--- config.mk ---
export PLATFORM = ihp-sg13g2
export DESIGN_NAME = lzrw_block_serializer
export DESIGN_NICKNAME = d
export VERILOG_FILES = /design/src/rtl/lzrw_block_serializer.sv
export SDC_FILE = /design/constraint.sdc
export NUM_CORES = 1
export LEC_CHECK = 0
export ABC_CLOCK_PERIOD_IN_PS = 2130
export BUFFER_PORTS_ARGS = -buffer_cell sg13g2_buf_4
export CELL_PAD_IN_SITES_DETAIL_PLACEMENT = 0
export CELL_PAD_IN_SITES_GLOBAL_PLACEMENT = 1
export CORE_MARGIN = 20
export CORE_UTILIZATION = 44
export CTS_BUF_LIST = sg13g2_buf_8
export CTS_CLUSTER_SIZE = 7
export DETAILED_ROUTE_END_ITERATION = 6
export GPL_TIMING_DRIVEN = 0
export PLACE_DENSITY = 0.81
export SYNTH_ARGS = -nofsm -noshare
export SYNTH_HDL_FRONTEND = slang
export SYNTH_SLANG_ARGS = --single-unit
export TNS_END_PERCENT = 5
--- constraint.sdc ---
create_clock -name clock -period 2.13 [get_ports clock]
set_clock_uncertainty 0.15 [all_clocks]
set_input_delay 0.5325 -clock clock [delete_from_list [all_inputs] [get_ports clock]]
set_output_delay 0.5325 -clock clock [all_outputs]
set_load 0.02 [all_outputs]
--- src/rtl/lzrw_block_serializer.sv ---
// Block-to-byte serializer feeding the LZRW byte-serial datapath.
// Whole blocks (with an effective byte count and end-of-stream flag) are
// buffered in a small ring and emitted one byte per ready/valid transfer,
// byte 0 first. The last byte of each block raises finished_cycle, and the
// last byte of the stream also raises out_last.
module lzrw_block_serializer #(
  parameter int BYTES_PER_BLOCK = 16,
  parameter int BYTE_W          = 8,
  parameter int DEPTH           = 2,
  parameter int CNT_W           = 16,
  localparam int CW             = $clog2(BYTES_PER_BLOCK + 1)
) (
  input  logic                              clock,
  input  logic                              reset,
  input  logic                              in_valid,
  output logic                              in_ready,
  input  logic [BYTES_PER_BLOCK*BYTE_W-1:0] in_block,
  input  logic [CW-1:0]                     in_count,
  input  logic                              in_last,
  output logic [BYTE_W-1:0]                 out_byte,
  output logic                              out_valid,
  input  logic                              out_ready,
  output logic                              finished_cycle,
  output logic                              out_last,
  output logic [CNT_W-1:0]                  blocks_done
);

  localparam int PW = (DEPTH > 1) ? $clog2(DEPTH) : 1;
  localparam int OW = $clog2(DEPTH + 1);
  localparam int IW = $clog2(BYTES_PER_BLOCK);
  localparam int BW = BYTES_PER_BLOCK * BYTE_W;

  // Ring storage; payload is not reset because occupancy qualifies it.
  logic [BW-1:0]    block_mem_r [DEPTH];
  logic [CW-1:0]    count_mem_r [DEPTH];
  logic [DEPTH-1:0] last_mem_r;

  logic [OW-1:0]    occ_r;
  logic [PW-1:0]    wr_ptr_r;
  logic [PW-1:0]    rd_ptr_r;
  logic [IW-1:0]    idx_r;
  logic [CNT_W-1:0] blocks_done_r;

  logic [CW-1:0]     eff_count_s;
  logic [CW-1:0]     head_count_s;
  logic [BYTE_W-1:0] head_bytes_s [BYTES_PER_BLOCK];
  logic              push_s;
  logic              xfer_s;
  logic              pop_s;

  // Ring pointer advance with wrap at DEPTH-1 (DEPTH need not be a power of 2).
  function automatic logic [PW-1:0] ptr_inc(input logic [PW-1:0] p);
    if (p == PW'(DEPTH - 1)) begin
      return PW'(0);
    end else begin
      return p + PW'(1);
    end
  endfunction

  // Effective count: zero means a full block, oversize values clamp to a full block.
  always_comb begin
    eff_count_s = in_count;
    if ((in_count == CW'(0)) || (in_count > CW'(BYTES_PER_BLOCK))) begin
      eff_count_s = CW'(BYTES_PER_BLOCK);
    end else begin
      eff_count_s = in_count;
    end
  end

  // Split the head block into addressable bytes.
  always_comb begin
    head_count_s = count_mem_r[rd_ptr_r];
    for (int k = 0; k < BYTES_PER_BLOCK; k++) begin
      head_bytes_s[k] = block_mem_r[rd_ptr_r][k*BYTE_W +: BYTE_W];
    end
  end

  // Handshake and output decode from registered state; everything quiet in reset.
  always_comb begin
    in_ready       = 1'b0;
    out_valid      = 1'b0;
    out_byte       = {BYTE_W{1'b0}};
    finished_cycle = 1'b0;
    out_last       = 1'b0;
    if (reset) begin
      in_ready  = 1'b0;
      out_valid = 1'b0;
    end else begin
      // No pop-to-push pass-through: readiness looks at stored occupancy only.
      in_ready  = (occ_r < OW'(DEPTH));
      out_valid = (occ_r != OW'(0));
      if (out_valid) begin
        out_byte       = head_bytes_s[idx_r];
        finished_cycle = (CW'(idx_r) == (head_count_s - CW'(1)));
        out_last       = finished_cycle && last_mem_r[rd_ptr_r];
      end else begin
        out_byte       = {BYTE_W{1'b0}};
        finished_cycle = 1'b0;
        out_last       = 1'b0;
      end
    end
  end

  assign push_s      = in_valid && in_ready;
  assign xfer_s      = out_valid && out_ready;
  assign pop_s       = xfer_s && finished_cycle;
  assign blocks_done = blocks_done_r;

  // Control state: occupancy, ring pointers, byte index and completed-block count.
  always_ff @(posedge clock) begin
    if (reset) begin
      occ_r         <= OW'(0);
      wr_ptr_r      <= PW'(0);
      rd_ptr_r      <= PW'(0);
      idx_r         <= IW'(0);
      blocks_done_r <= CNT_W'(0);
    end else begin
      if (push_s) begin
        wr_ptr_r <= ptr_inc(wr_ptr_r);
      end else begin
        wr_ptr_r <= wr_ptr_r;
      end

      if (pop_s) begin
        rd_ptr_r      <= ptr_inc(rd_ptr_r);
        idx_r         <= IW'(0);
        blocks_done_r <= blocks_done_r + CNT_W'(1);
      end else if (xfer_s) begin
        idx_r <= idx_r + IW'(1);
      end else begin
        idx_r <= idx_r;
      end

      case ({push_s, pop_s})
        2'b10:   occ_r <= occ_r + OW'(1);
        2'b01:   occ_r <= occ_r - OW'(1);
        default: occ_r <= occ_r;
      endcase
    end
  end

  // Capture an accepted block with its effective count and end-of-stream flag.
  always_ff @(posedge clock) begin
    if (push_s) begin
      block_mem_r[wr_ptr_r] <= in_block;
      count_mem_r[wr_ptr_r] <= eff_count_s;
      last_mem_r[wr_ptr_r]  <= in_last;
    end
  end

endmodule
# Yosys cells after proc, flatten, opt, wreduce, memory -nomap -nowiden
# Memories as Yosys holds them, arrays and structs flattened. A register that Yosys moved wholly into a read port is not among the register bits.
# Cells that the tools add are included.
[classes]
n_addsub = 7
n_lt_le_gt_ge = 6
n_eq_ne = 3
muxes = 26
bitwise = 1
n_reduce_logical = 10
[ops]
columns = ["cell", "n"]
rows = [
  ["binary-select mux 8 bit (select 4 bit)", 1],
  ["2-to-1 mux 8 bit", 4],
  ["2-to-1 mux 1 bit", 17],
  ["adder 16 x 1 -> 16 bit (second input constant)", 1],
  ["equality test 4 x 5 -> 1 bit", 1],
  ["greater-or-equal comparator 5 bit (second input constant)", 1],
  ["greater-than comparator 5 bit (second input constant)", 1],
  ["logical AND 1 bit", 5],
  ["logical NOT 5 bit", 1],
  ["2-to-1 mux 5 bit", 1],
  ["NOT 4 -> 5 bit", 1],
  ["subtractor 5 x 1 -> 5 bit (second input constant)", 1],
  ["adder 4 x 1 -> 4 bit (second input constant)", 1],
  ["less-than comparator 1 x 2 -> 1 bit (second input constant)", 2],
  ["case mux 2 bit (2 select lines)", 1],
  ["nonzero test 2 bit", 2],
  ["adder 1 bit (second input constant)", 2],
  ["adder 2 x 1 -> 2 bit (second input constant)", 1],
  ["bitwise mux 2 bit", 1],
  ["equality test 2 x 1 -> 1 bit (second input constant)", 1],
  ["equality test 2 bit (second input constant)", 1],
  ["less-than comparator 2 bit (second input constant)", 1],
  ["OR reduction 2 bit", 1],
  ["subtractor 2 x 1 -> 2 bit (second input constant)", 1],
  ["other kinds (3)", 3],
]
[totals]
ff_bits = 26
ram_bits = 266
in_bits = 138
mem_count = 2
[mem_list]
columns = ["memory", "depth", "word_bits", "rd", "rd_clocked_by_memory_dff", "wr", "line_no", "text"]
rows = [
  ["block_mem_r", 2, 128, 1, 1, 1, "34", "logic [BW-1:0] block_mem_r [DEPTH];"],
  ["count_mem_r", 2, 5, 1, 1, 1, "35", "logic [CW-1:0] count_mem_r [DEPTH];"],
]

# Longest topological paths before layout
# Gate-level depths: netlist of the first run.
[depth]
depth_word = 7
mapped_depth = 10
depth_no_buf = 7

# Least setup slack after synthesis of the first run
# OpenSTA, ideal clock, no wires.
[synth_timing]
kind = "input-to-output"
from = "input reset"
to = "output out_last"
t_arrival_ns = 1.417
required_ns = 1.447
slack_ns = 0.031
cell_stages = 5
n_path_buf = 2
cell_sequence = "buf_4 or2_1 buf_1 nor4_1 and2_1"
[synth_between]
elab_chain_cells = 1
[synth_lines]
columns = ["item", "line_no", "text"]
rows = [
  ["from (decl)", "14", "input logic reset,"],
  ["2-to-1 mux 1 bit", "85", "if (reset) begin"],
  ["to (decl)", "24", "output logic out_last,"],
]
# No other way between the ends.

==> summary.txt, run 1 <==
Timing
  – Least-Margin Pin Slew: 0.4721 ns
  – Setup TNS: -3.404 ns
  – Final hold slack: 0.1544 ns
  – Slew HR: 0.8117
  – Final Worst Setup Slack: -0.4006 ns
  – Final worst path period need: 2.531 ns
  – Unrepaired setup endpoints after global routing: yes
  – Maximum clock rate: 0.3952 GHz
  – Max-fanout violation count: 0
  – Final setup fails: 10
  – Max Slew Vio Count: 0
  – Final Cycle Share: 1.188
  – Final-report hold violation count: 0

Route
  – ANT nets after route: 0
  – Via/cell ratio: 5.713
  – # DRC: 0
  – Wire per inst: 33.43 microns
  – DR pass1 iterations: 5
  – Iteration-0 DRC Markers: 411
  – Post-Route WL: 54,190 microns
  – Vias post-DR: 9,261

Hold path
  – Hold Path Class: reg2reg
  – Worst Hold End: count_mem_r[1][4]$_DFFE_PP_
  – Hold Path Origin: count_mem_r[1][4]$_DFFE_PP_
  – Hold path depth: 2

Placement
  – Inst Count DP: 1,549
  – Input/output buffers: 164
  – Gp weighted congestion: 0.5108
  – Post-DP HPWL: 43,550 microns
  – Dpl ws: -1.510 ns

Final layout
  – Seq. cell area: 14,350 sq um
  – Final Util: 0.5783
  – Fin cells: 1,621
  – Area Growth Syn to Fin: 28.60%
  – Fraction of layout cells with a size suffix above 1: 0.1808
  – Area of the multi-input gates: 10,090 sq um
  – Nets: 1,754
  – Fillers: 2,812
  – ANT cells: 0

Power and ir drop
  – Design internal power: 12.98 mW
  – Clk network pwr share: 0.215
  – Worst VDD drop: 6.775 mV
  – Sw Ratio: 0.1746
  – Switching component of the power: 2.746 mW
  – Leakage power: 1729 nW
  – Combinational power share: 0.135
  – PwrDens: 485.5 nW/um^2
  – Sequential share of power: 0.649

Synthesis
  – Post-synthesis area per instance: 24.48 sq um
  – Yosys top cell area share: 0.5698
  – Post-Syn Area: 25,190 sq um
  – Seq cells post-synth: 293
  – Synth top cells by count: mux2_1, dfrbpq_1, buf_1
  – Top post-synthesis cells by area: dfrbpq_1, mux2_1, mux4_1
  – Distinct cells, synth: 35
  – Leading area contributor after synthesis: dfrbpq_1
  – Ys flop type: dfrbpq_1
  – Most common cell in the netlist: mux2_1
  – Sequential fraction of the synthesis area: 0.5698
  – Syn. warnings: 1
  – Post-Synthesis Cells: 1,029

Setup path
  – Delay-heaviest family, CP: buffers and inverters
  – Top cell by count, worst path: buf_8
  – Worst path bufs/invs: 6
  – Crit-path max FO: 8
  – Internal reg-to-reg setup slack: 0.03 ns
  – CP max stage cell: dfrbpq_1
  – Worst EP required: 1.45 ns
  – Path type of the worst setup path: reg2out
  – CP Data Arrival Time: 1.85 ns
  – Nature of the critical path startpoint: flop
  – Cells along the critical path: buf_8, buf_16, buf_16, buf_1, buf_8, mux2_1, a22oi_1, nand2_1, o21ai_1, nor3_2, a21o_2, buf_8
  – Reg2Reg Depth: 13
  – Worst stage delay on the critical path: 0.19 ns
  – RR Endpoint: blocks_done[15]$_SDFFE_PP0P_
  – Endpoint class of the critical path: output port

Outcome
  – Violated checks: setup timing
  – Status: finished with violations

GRT
  – Largest net degree at the start of global routing: 9
  – Grt ovf: 0
  – GRT Total Usage: 0.09045
  – First-pass GRT wire length: 78,630 microns
  – Vias in the first global route: 10,101
  – Initial antenna violation count: 0

Clock network
  – Skew-Pair Late Insertion Delay: 0.29 ns
  – TritonCTS clock tree: built
  – Clock buffer count from CTS: 51
  – Clock sinks: 293
  – Worst-path clk slew: 0.03 ns
  – Root Driver: buf_8
  – Deepest clock path buffer count: 3
  – Clock H-tree levels: 3

Die
  – Die Height: 279.3 microns
  – TAP cells: 0
  – Number of core rows: 62
  – I/O Pins: 166
  – Starting Density: 0.4497
  – DIE AREA: 78,000 sq um
  – Core area: 56,020 sq um
  – Die W: 279.3 microns

Run
  – Max-Cap Viols: 0
-- sequential cells by signal, summed over array words and instances, names as in the netlist, named ones only --
| signal | cells |
|---|---|
| block_mem_r | 256 |
| blocks_done | 16 |
| count_mem_r | 10 |
| idx_r | 4 |
| last_mem_r | 2 |
| occ_r | 2 |
| rd_ptr_r | 1 |
| wr_ptr_r | 1 |
-- per-stage QoR --
stage               total power [mW]  instance area [sq um]
floorplan                      11.61                  27310
global placement               12.22                  29690
detailed placement             12.37                  30160
CTS                            15.79                  32250
global route                   16.29                  32400
finish                         15.73                  32400
-- final cells by class --
cell class / instances / area share
multi-input cells: 637 / 0.3114
flip-flops and latches: 293 / 0.4430
repair buffers: 243 / 0.1069
inverters: 19 / 0.003192
tie cells: 293 / 0.06564
plain buffers: 78 / 0.02823
clock buffers: 57 / 0.04150
clock inverters: 1 / 0.0001680
-- cells in the final DEF (no fill, tap or decap), types with 3 or more instances in the layout --
| cell | count |
|---|---|
| o21ai_1 | 48 |
| nand4_1 | 6 |
| buf_4 | 166 |
| mux4_1 | 36 |
| inv_1 | 20 |
| xor2_1 | 3 |
| or3_1 | 4 |
| a221oi_1 | 14 |
| dfrbpq_1 | 293 |
| nor3_1 | 7 |
| a21o_1 | 7 |
| or2_1 | 3 |
| buf_2 | 17 |
| and2_1 | 7 |
| a21o_2 | 3 |
| nor3_2 | 7 |
| buf_1 | 107 |
| nand3b_1 | 10 |
| buf_16 | 14 |
| nand2_2 | 4 |
| nor2_1 | 12 |
| nor4_2 | 4 |
| nand3_1 | 11 |
| nor2b_1 | 16 |
| nand2_1 | 32 |
| nand2b_1 | 24 |
| a21oi_1 | 24 |
| mux2_1 | 324 |
| a22oi_1 | 18 |
| buf_8 | 74 |
| tiehi | 293 |
| xnor2_1 | 6 |
-- kinds of logic (layout without fill, tap and decap cells) --
| logic type | after synthesis | count (layout) | share of synthesized area |
|---|---|---|---|
| and+or+nand+nor | 152 | 152 | 0.05603 |
| AOI/OAI and AO/OA | 115 | 115 | 0.04715 |
| xor gates and xnor gates | 9 | 9 | 0.005186 |
| DFF | 293 | 293 | 0.5698 |
| other | 1 | 293 | 0.0002881 |
| buffers and inverters | 98 | 398 | 0.03299 |
| muxes | 361 | 361 | 0.2886 |
-- repair_timing --
item | 4_1_cts | 5_1_grt
setup buffers | 14 | 1
hold buffers | 0 | 0
endpoints found under the setup margin | 10 | 15
resized for setup | 77 | 20
pin swaps | 15 | 17
-- per-layer routing --
metal   vias to the layer above  part of all wire  global-route usage  wire length, microns
Metal5                        -                 0                   0                     0
Metal1                     4920                 -                   -                     -
Metal4                        0             0.019                   0                  1014
Metal3                      130              0.45              0.1477                 24280
Metal2                     4211              0.53              0.2214                 28900
-- tightest hold or removal path, stage by stage (launching register included) --
cell and delay [ns]:
dfrbpq_1 0.19, nand2_1 0.04, o21ai_1 0.04
-- worst max path at each step --
stage                  endpoint  cells after the start  slack [ns]
global route        out_byte[1]                     14       -0.52
CTS                 out_byte[0]                     13       -0.45
floorplan              out_last                      5        0.03
finish              out_byte[5]                     12       -0.40
detailed placement  out_byte[1]                     14       -1.51
global placement    out_byte[0]                      8       -0.37
-- power by group through the flow --
| stage | Combinational, mW | Sequential [mW] | Clock [mW] |
|---|---|---|---|
| floorplan | 1.56 | 10.0 | 0 |
| global placement | 2.00 | 10.2 | 0 |
| detailed placement | 2.07 | 10.3 | 0 |
| CTS | 2.13 | 10.2 | 3.43 |
| global route | 2.32 | 10.3 | 3.63 |
| finish | 2.13 | 10.2 | 3.39 |
(Power assumes the default switching activity.)
==> inputs of run 2 (changes only) <==
- SKIP_LAST_GASP: unset -> 1
==> run 2 against run 1 <==
Net effect:
- the run still ends with setup timing unresolved
- cell area did not move
- sequential share of layout area unchanged
- worst hold slack hardly changed
- clock-buffer cell count unchanged
- critical path type unchanged
- critical path depth grew 1
- combinational power about the same
==> summary.txt, run 2 (synthesized netlist as in run 1, its figures left out) <==
Power and ir drop
  – Leakage power: 1728 nW
  – Power consumption: 15.74 mW
  – PwrDens: 485.8 nW/um^2
  – Worst VDD drop: 6.780 mV

Setup path
  – Nature of the critical path startpoint: flop
  – Path type of the worst setup path: reg2out
  – CP Data Arrival Time: 1.84 ns
  – Crit-path max FO: 8
  – Reg2Reg Depth: 13
  – Endpoint class of the critical path: output port
  – Worst EP required: 1.45 ns

Route
  – Iteration-0 DRC Markers: 367
  – DR pass1 iterations: 4
  – Vias post-DR: 9,244
  – ANT nets after route: 0
  – Wire per inst: 33.42 microns
  – Post-Route WL: 54,170 microns
  – # DRC: 0
  – Via/cell ratio: 5.703

Placement
  – Inst Count DP: 1,549
  – Placed instance area: 30,160 sq um
  – Input/output buffers: 164
  – Gp weighted congestion: 0.5108
  – Post-DP HPWL: 43,550 microns
  – Dpl ws: -1.510 ns

GRT
  – Largest net degree at the start of global routing: 9
  – Grt ovf: 0
  – GRT Total Usage: 0.09045
  – Initial antenna violation count: 0
  – First-pass GRT wire length: 78,620 microns
  – Vias in the first global route: 10,102

Timing
  – Final Worst Setup Slack: -0.3941 ns
  – Setup TNS: -3.407 ns
  – Final-report hold violation count: 0
  – Maximum clock rate: 0.3962 GHz
  – Slew HR: 0.7778
  – Final setup fails: 10
  – Max Slew Vio Count: 0
  – Least-Margin Pin Slew: 0.5572 ns
  – Max-fanout violation count: 0
  – Unrepaired setup endpoints after global routing: yes
  – Final worst path period need: 2.524 ns
  – Final Cycle Share: 1.185

Final layout
  – Most common cell after layout, fill and taps aside: mux2_1
  – Largest Register: block_mem_r
  – Nets: 1,754
  – Fraction of layout cells with a size suffix above 1: 0.1808
  – Final Instance Area: 32,400 sq um
  – Area Growth Syn to Fin: 28.60%
  – Fin cells: 1,621
  – Max FFs per register: 256
  – Commonest non-fill, non-tap cells in the layout: mux2_1, dfrbpq_1, tiehi
  – ANT cells: 0

Clock network
  – Clock buffer count from CTS: 51
  – Skew-Pair Late Insertion Delay: 0.28 ns
  – TritonCTS clock tree: built
  – Root Driver: buf_8
  – Clock H-tree levels: 3
  – Clock sinks: 293
  – Worst-path clk slew: 0.03 ns
  – Deepest clock path buffer count: 3

Run
  – Max-Cap Viols: 0

Hold path
  – Hold path depth: 2
  – Hold Path Class: reg2reg

Die
  – Starting Density: 0.4497
  – TAP cells: 0
  – Die W: 279.3 microns
  – DIE AREA: 78,000 sq um
  – Core area: 56,020 sq um
  – Die Height: 279.3 microns
  – Number of core rows: 62
  – I/O Pins: 166

Outcome
  – Status: finished with violations
  – Violated checks: setup timing
==> run 2: final cells by class <==
type / count / area (sq um)
plain buffers: 78 / 914.5
clock buffers: 57 / 1344
clock inverters: 1 / 5.443
fillers: 2816 / 23620
inverters: 19 / 103.4
multi-input cells: 637 / 10090
flip-flops and latches: 293 / 14350
tie cells: 293 / 2126
repair buffers: 243 / 3462
==> run 2: timing repair <==
action | CTS | global route
pin swaps | 14 | 17
resized for setup | 75 | 22
cloned | 0 | 0
hold buffers | 0 | 0
setup buffers | 14 | 1
setup endpoints to repair | 10 | 15
==> run 2: worst max-delay path: stages (launching register included) <==
cell,delay (ns)
dfrbpq_1,0.18
buf_8,0.08
buf_16,0.07
buf_16,0.07
buf_16,0.07
buf_16,0.08
buf_16,0.07
buf_16,0.08
mux4_1,0.23
nand2b_1,0.09
o21ai_1,0.08
nor3_2,0.15
a21o_1,0.16
buf_4,0.13
==> run 2: stage by stage <==
step | hold slack [ns] | util
after global routing | 0.1665 | 0.5783
after global placement | 0.1413 | 0.5300
after detailed placement | 0.1484 | 0.5383
final | 0.1544 | 0.5783
after CTS | 0.1573 | 0.5750
after floorplan | 0.1225 | -
==> run 2: where the power goes <==
part | total [mW] | internal (mW) | switching, mW
registers | 10.2 | 9.62 | 0.590
clock network | 3.39 | 1.97 | 1.42
logic | 2.14 | 1.39 | 0.743
total | 15.7 | 13.0 | 2.75
==> run 2: final timing paths <==
kind,from,to,slack (ns)
setup / recovery,flop,out_byte[7],-0.39
hold / removal,count_mem_r[1][4]$_DFFE_PP_,count_mem_r[1][4]$_DFFE_PP_,0.15
setup reg to reg,flop,blocks_done[15]$_SDFFE_PP0P_,0.03
hold reg to reg,count_mem_r[1][4]$_DFFE_PP_,count_mem_r[1][4]$_DFFE_PP_,0.15
==> run 2: layer usage <==
metal	vias up	track usage	part of all wire	wire [microns]
Metal5	-	0	0	0
Metal4	0	0	0.017	911
Metal3	124	0.1477	0.45	24280
Metal2	4192	0.2214	0.53	28980
Metal1	4928	-	-	-
==> inputs of run 3 (changes only) <==
- TNS_END_PERCENT: 5 -> unset
==> run 3 against run 2 <==
Net effect:
- the run still ends with setup timing unresolved
- non-clock buffer count increased by 8
- power is essentially flat
- via count increased by 0.53%
- cell area is 0.43% higher
- wire length is 0.35% higher
- die area is the same
- utilization up 0.25 points
- combinational power is essentially flat
- sequential share of layout area decreased by 0.17 points
- clock-buffer cell count unchanged
- setup slack better by 0.027 ns
==> summary.txt, run 3 (synthesized netlist as in run 1, its figures left out) <==
Setup path
  – Crit-path max FO: 5
  – Top cell by count, worst path: buf_16
  – CP Depth: 13
  – Worst path bufs/invs: 7
  – CP max stage cell: dfrbpq_2
  – CP Data Arrival Time: 1.81 ns
  – Internal reg-to-reg setup slack: 0.06 ns
  – Worst EP required: 1.45 ns
  – Cells along the critical path: buf_16, buf_16, buf_16, buf_16, buf_16, mux2_1, a221oi_1, buf_2, nand2b_1, o21ai_1, nor3_2, a21o_2, buf_8
  – Reg2Reg Depth: 12
  – Delay-heaviest family, CP: buffers and inverters
  – Worst stage delay on the critical path: 0.21 ns
  – Endpoint class of the critical path: output port
  – Path type of the worst setup path: reg2out
  – RR Endpoint: blocks_done[15]$_SDFFE_PP0P_
  – Nature of the critical path startpoint: flop

Clock network
  – Clock sinks: 293
  – Deepest clock path buffer count: 3
  – TritonCTS clock tree: built
  – Hold-fix buffers, CTS: 0
  – Clock buffer count from CTS: 51
  – Skew-Pair Late Insertion Delay: 0.29 ns
  – Clock H-tree levels: 3
  – Root Driver: buf_8
  – Worst-path clk slew: 0.03 ns

Timing
  – Max Slew Vio Count: 0
  – Final-report hold violation count: 0
  – Final hold slack: 0.1545 ns
  – Final Worst Setup Slack: -0.3670 ns
  – Max-fanout violation count: 0
  – Setup TNS: -3.015 ns
  – Maximum clock rate: 0.4005 GHz
  – Final setup fails: 10
  – Final Cycle Share: 1.172
  – Slew HR: 0.7846
  – Unrepaired setup endpoints after global routing: yes
  – Least-Margin Pin Slew: 0.5400 ns
  – Final worst path period need: 2.497 ns

Route
  – Metal3 wire length: 24,340 microns
  – ANT nets after route: 0
  – Via/cell ratio: 5.705
  – Metal4 Wirelength: 884 microns
  – Metal2 wire length: 29,130 microns
  – Vias post-DR: 9,293
  – Post-Route WL: 54,360 microns
  – # DRC: 0
  – Wire per inst: 33.37 microns
  – DR pass1 iterations: 5
  – Iteration-0 DRC Markers: 396

GRT
  – Vias in the first global route: 10,100
  – Grt ovf: 0
  – Largest net degree at the start of global routing: 9
  – GRT Total Usage: 0.09056
  – Initial antenna violation count: 0
  – First-pass GRT wire length: 78,760 microns

Run
  – Max-Cap Viols: 0

Power and ir drop
  – Clk network pwr share: 0.215
  – Design internal power: 12.99 mW
  – PwrDens: 484.0 nW/um^2
  – Switching component of the power: 2.755 mW
  – Sw Ratio: 0.1749
  – Combinational power share: 0.136
  – Worst VDD drop: 6.778 mV
  – Sequential share of power: 0.649
  – Power consumption: 15.75 mW
  – Leakage power: 1724 nW

Final layout
  – Fillers: 2,799
  – ANT cells: 0
  – Largest Register: block_mem_r
  – Most common cell after layout, fill and taps aside: mux2_1
  – Commonest non-fill, non-tap cells in the layout: mux2_1, tiehi, dfrbpq_1
  – Area Growth Syn to Fin: 29.15%
  – Nets: 1,762
  – Fraction of layout cells with a size suffix above 1: 0.1872
  – Max FFs per register: 256

Die
  – Core area: 56,020 sq um
  – TAP cells: 0
  – Die Height: 279.3 microns
  – DIE AREA: 78,000 sq um
  – Number of core rows: 62
  – Starting Density: 0.4497
  – I/O Pins: 166
  – Die W: 279.3 microns

Placement
  – Dpl ws: -1.510 ns
  – Input/output buffers: 164
  – Gp weighted congestion: 0.5108
  – Post-DP HPWL: 43,550 microns

Outcome
  – Violated checks: setup timing
  – Status: finished with violations

Hold path
  – Hold Path Origin: count_mem_r[1][4]$_DFFE_PP_
  – Worst Hold End: count_mem_r[1][4]$_DFFE_PP_
  – Hold Path Class: reg2reg
  – Hold path depth: 2
==> run 3: timing repair <==
item / 4_1_cts / 5_1_grt
hold endpoints to repair: 0 / 0
setup endpoints to repair: 10 / 15
gates resized for setup: 80 / 35
pin swaps: 18 / 28
setup buffers: 16 / 9
==> run 3: worst max path at each step <==
| stage | start | to | slack, ns |
|---|---|---|---|
| final | flop | out_byte[1] | -0.37 |
| after global routing | flop | out_byte[0] | -0.49 |
| after CTS | flop | out_byte[0] | -0.45 |
| after detailed placement | flop | out_byte[1] | -1.51 |
| after global placement | reset | out_byte[0] | -0.37 |
| after floorplan | reset | out_last | 0.03 |
==> run 3: worst reg2reg max path, delay by kind of cell, from the launching register on <==
kind,cells,stage delay [ns]
buffers and inverters,6,0.58
muxes,3,0.55
and+or+nand+nor,2,0.37
DFF,1,0.21
xor gates and xnor gates,1,0.09
==> run 3: cell type report <==
type | instances | area [sq um] | share of cell area
plain buffers | 76 | 865.5 | 0.02660
clock buffers | 57 | 1344 | 0.04132
clock inverters | 1 | 5.443 | 0.0001673
inverters | 19 | 103.4 | 0.003179
multi-input cells | 637 | 10100 | 0.3103
flip-flops and latches | 293 | 14360 | 0.4413
tie cells | 293 | 2126 | 0.06535
repair buffers | 253 | 3638 | 0.1118
==> run 3: metal layers <==
metal	vias to the layer above	part of all wire	global-route usage
Metal5	-	0	0
Metal4	0	0.016	0
Metal3	124	0.45	0.1477
Metal2	4233	0.54	0.2218
Metal1	4936	-	-
==> run 3: per-stage QoR <==
stage | area [sq um] | std cells | util
after floorplan | 27310 | 1321 | -
after global placement | 29690 | 1485 | 0.5300
after detailed placement | 30160 | 1549 | 0.5383
after CTS | 32270 | 1623 | 0.5761
after global routing | 32540 | 1629 | 0.5808
final | 32540 | 1629 | 0.5808
==> run 3: power groups by stage <==
stage,Sequential (mW),Combinational (mW),Clock [mW]
6_report,10.2,2.15,3.39
5_1_grt,10.3,2.33,3.63
4_1_cts,10.2,2.13,3.43
3_5_place_dp,10.3,2.07,0
3_3_place_gp,10.2,2.00,0
2_1_floorplan,10.0,1.56,0
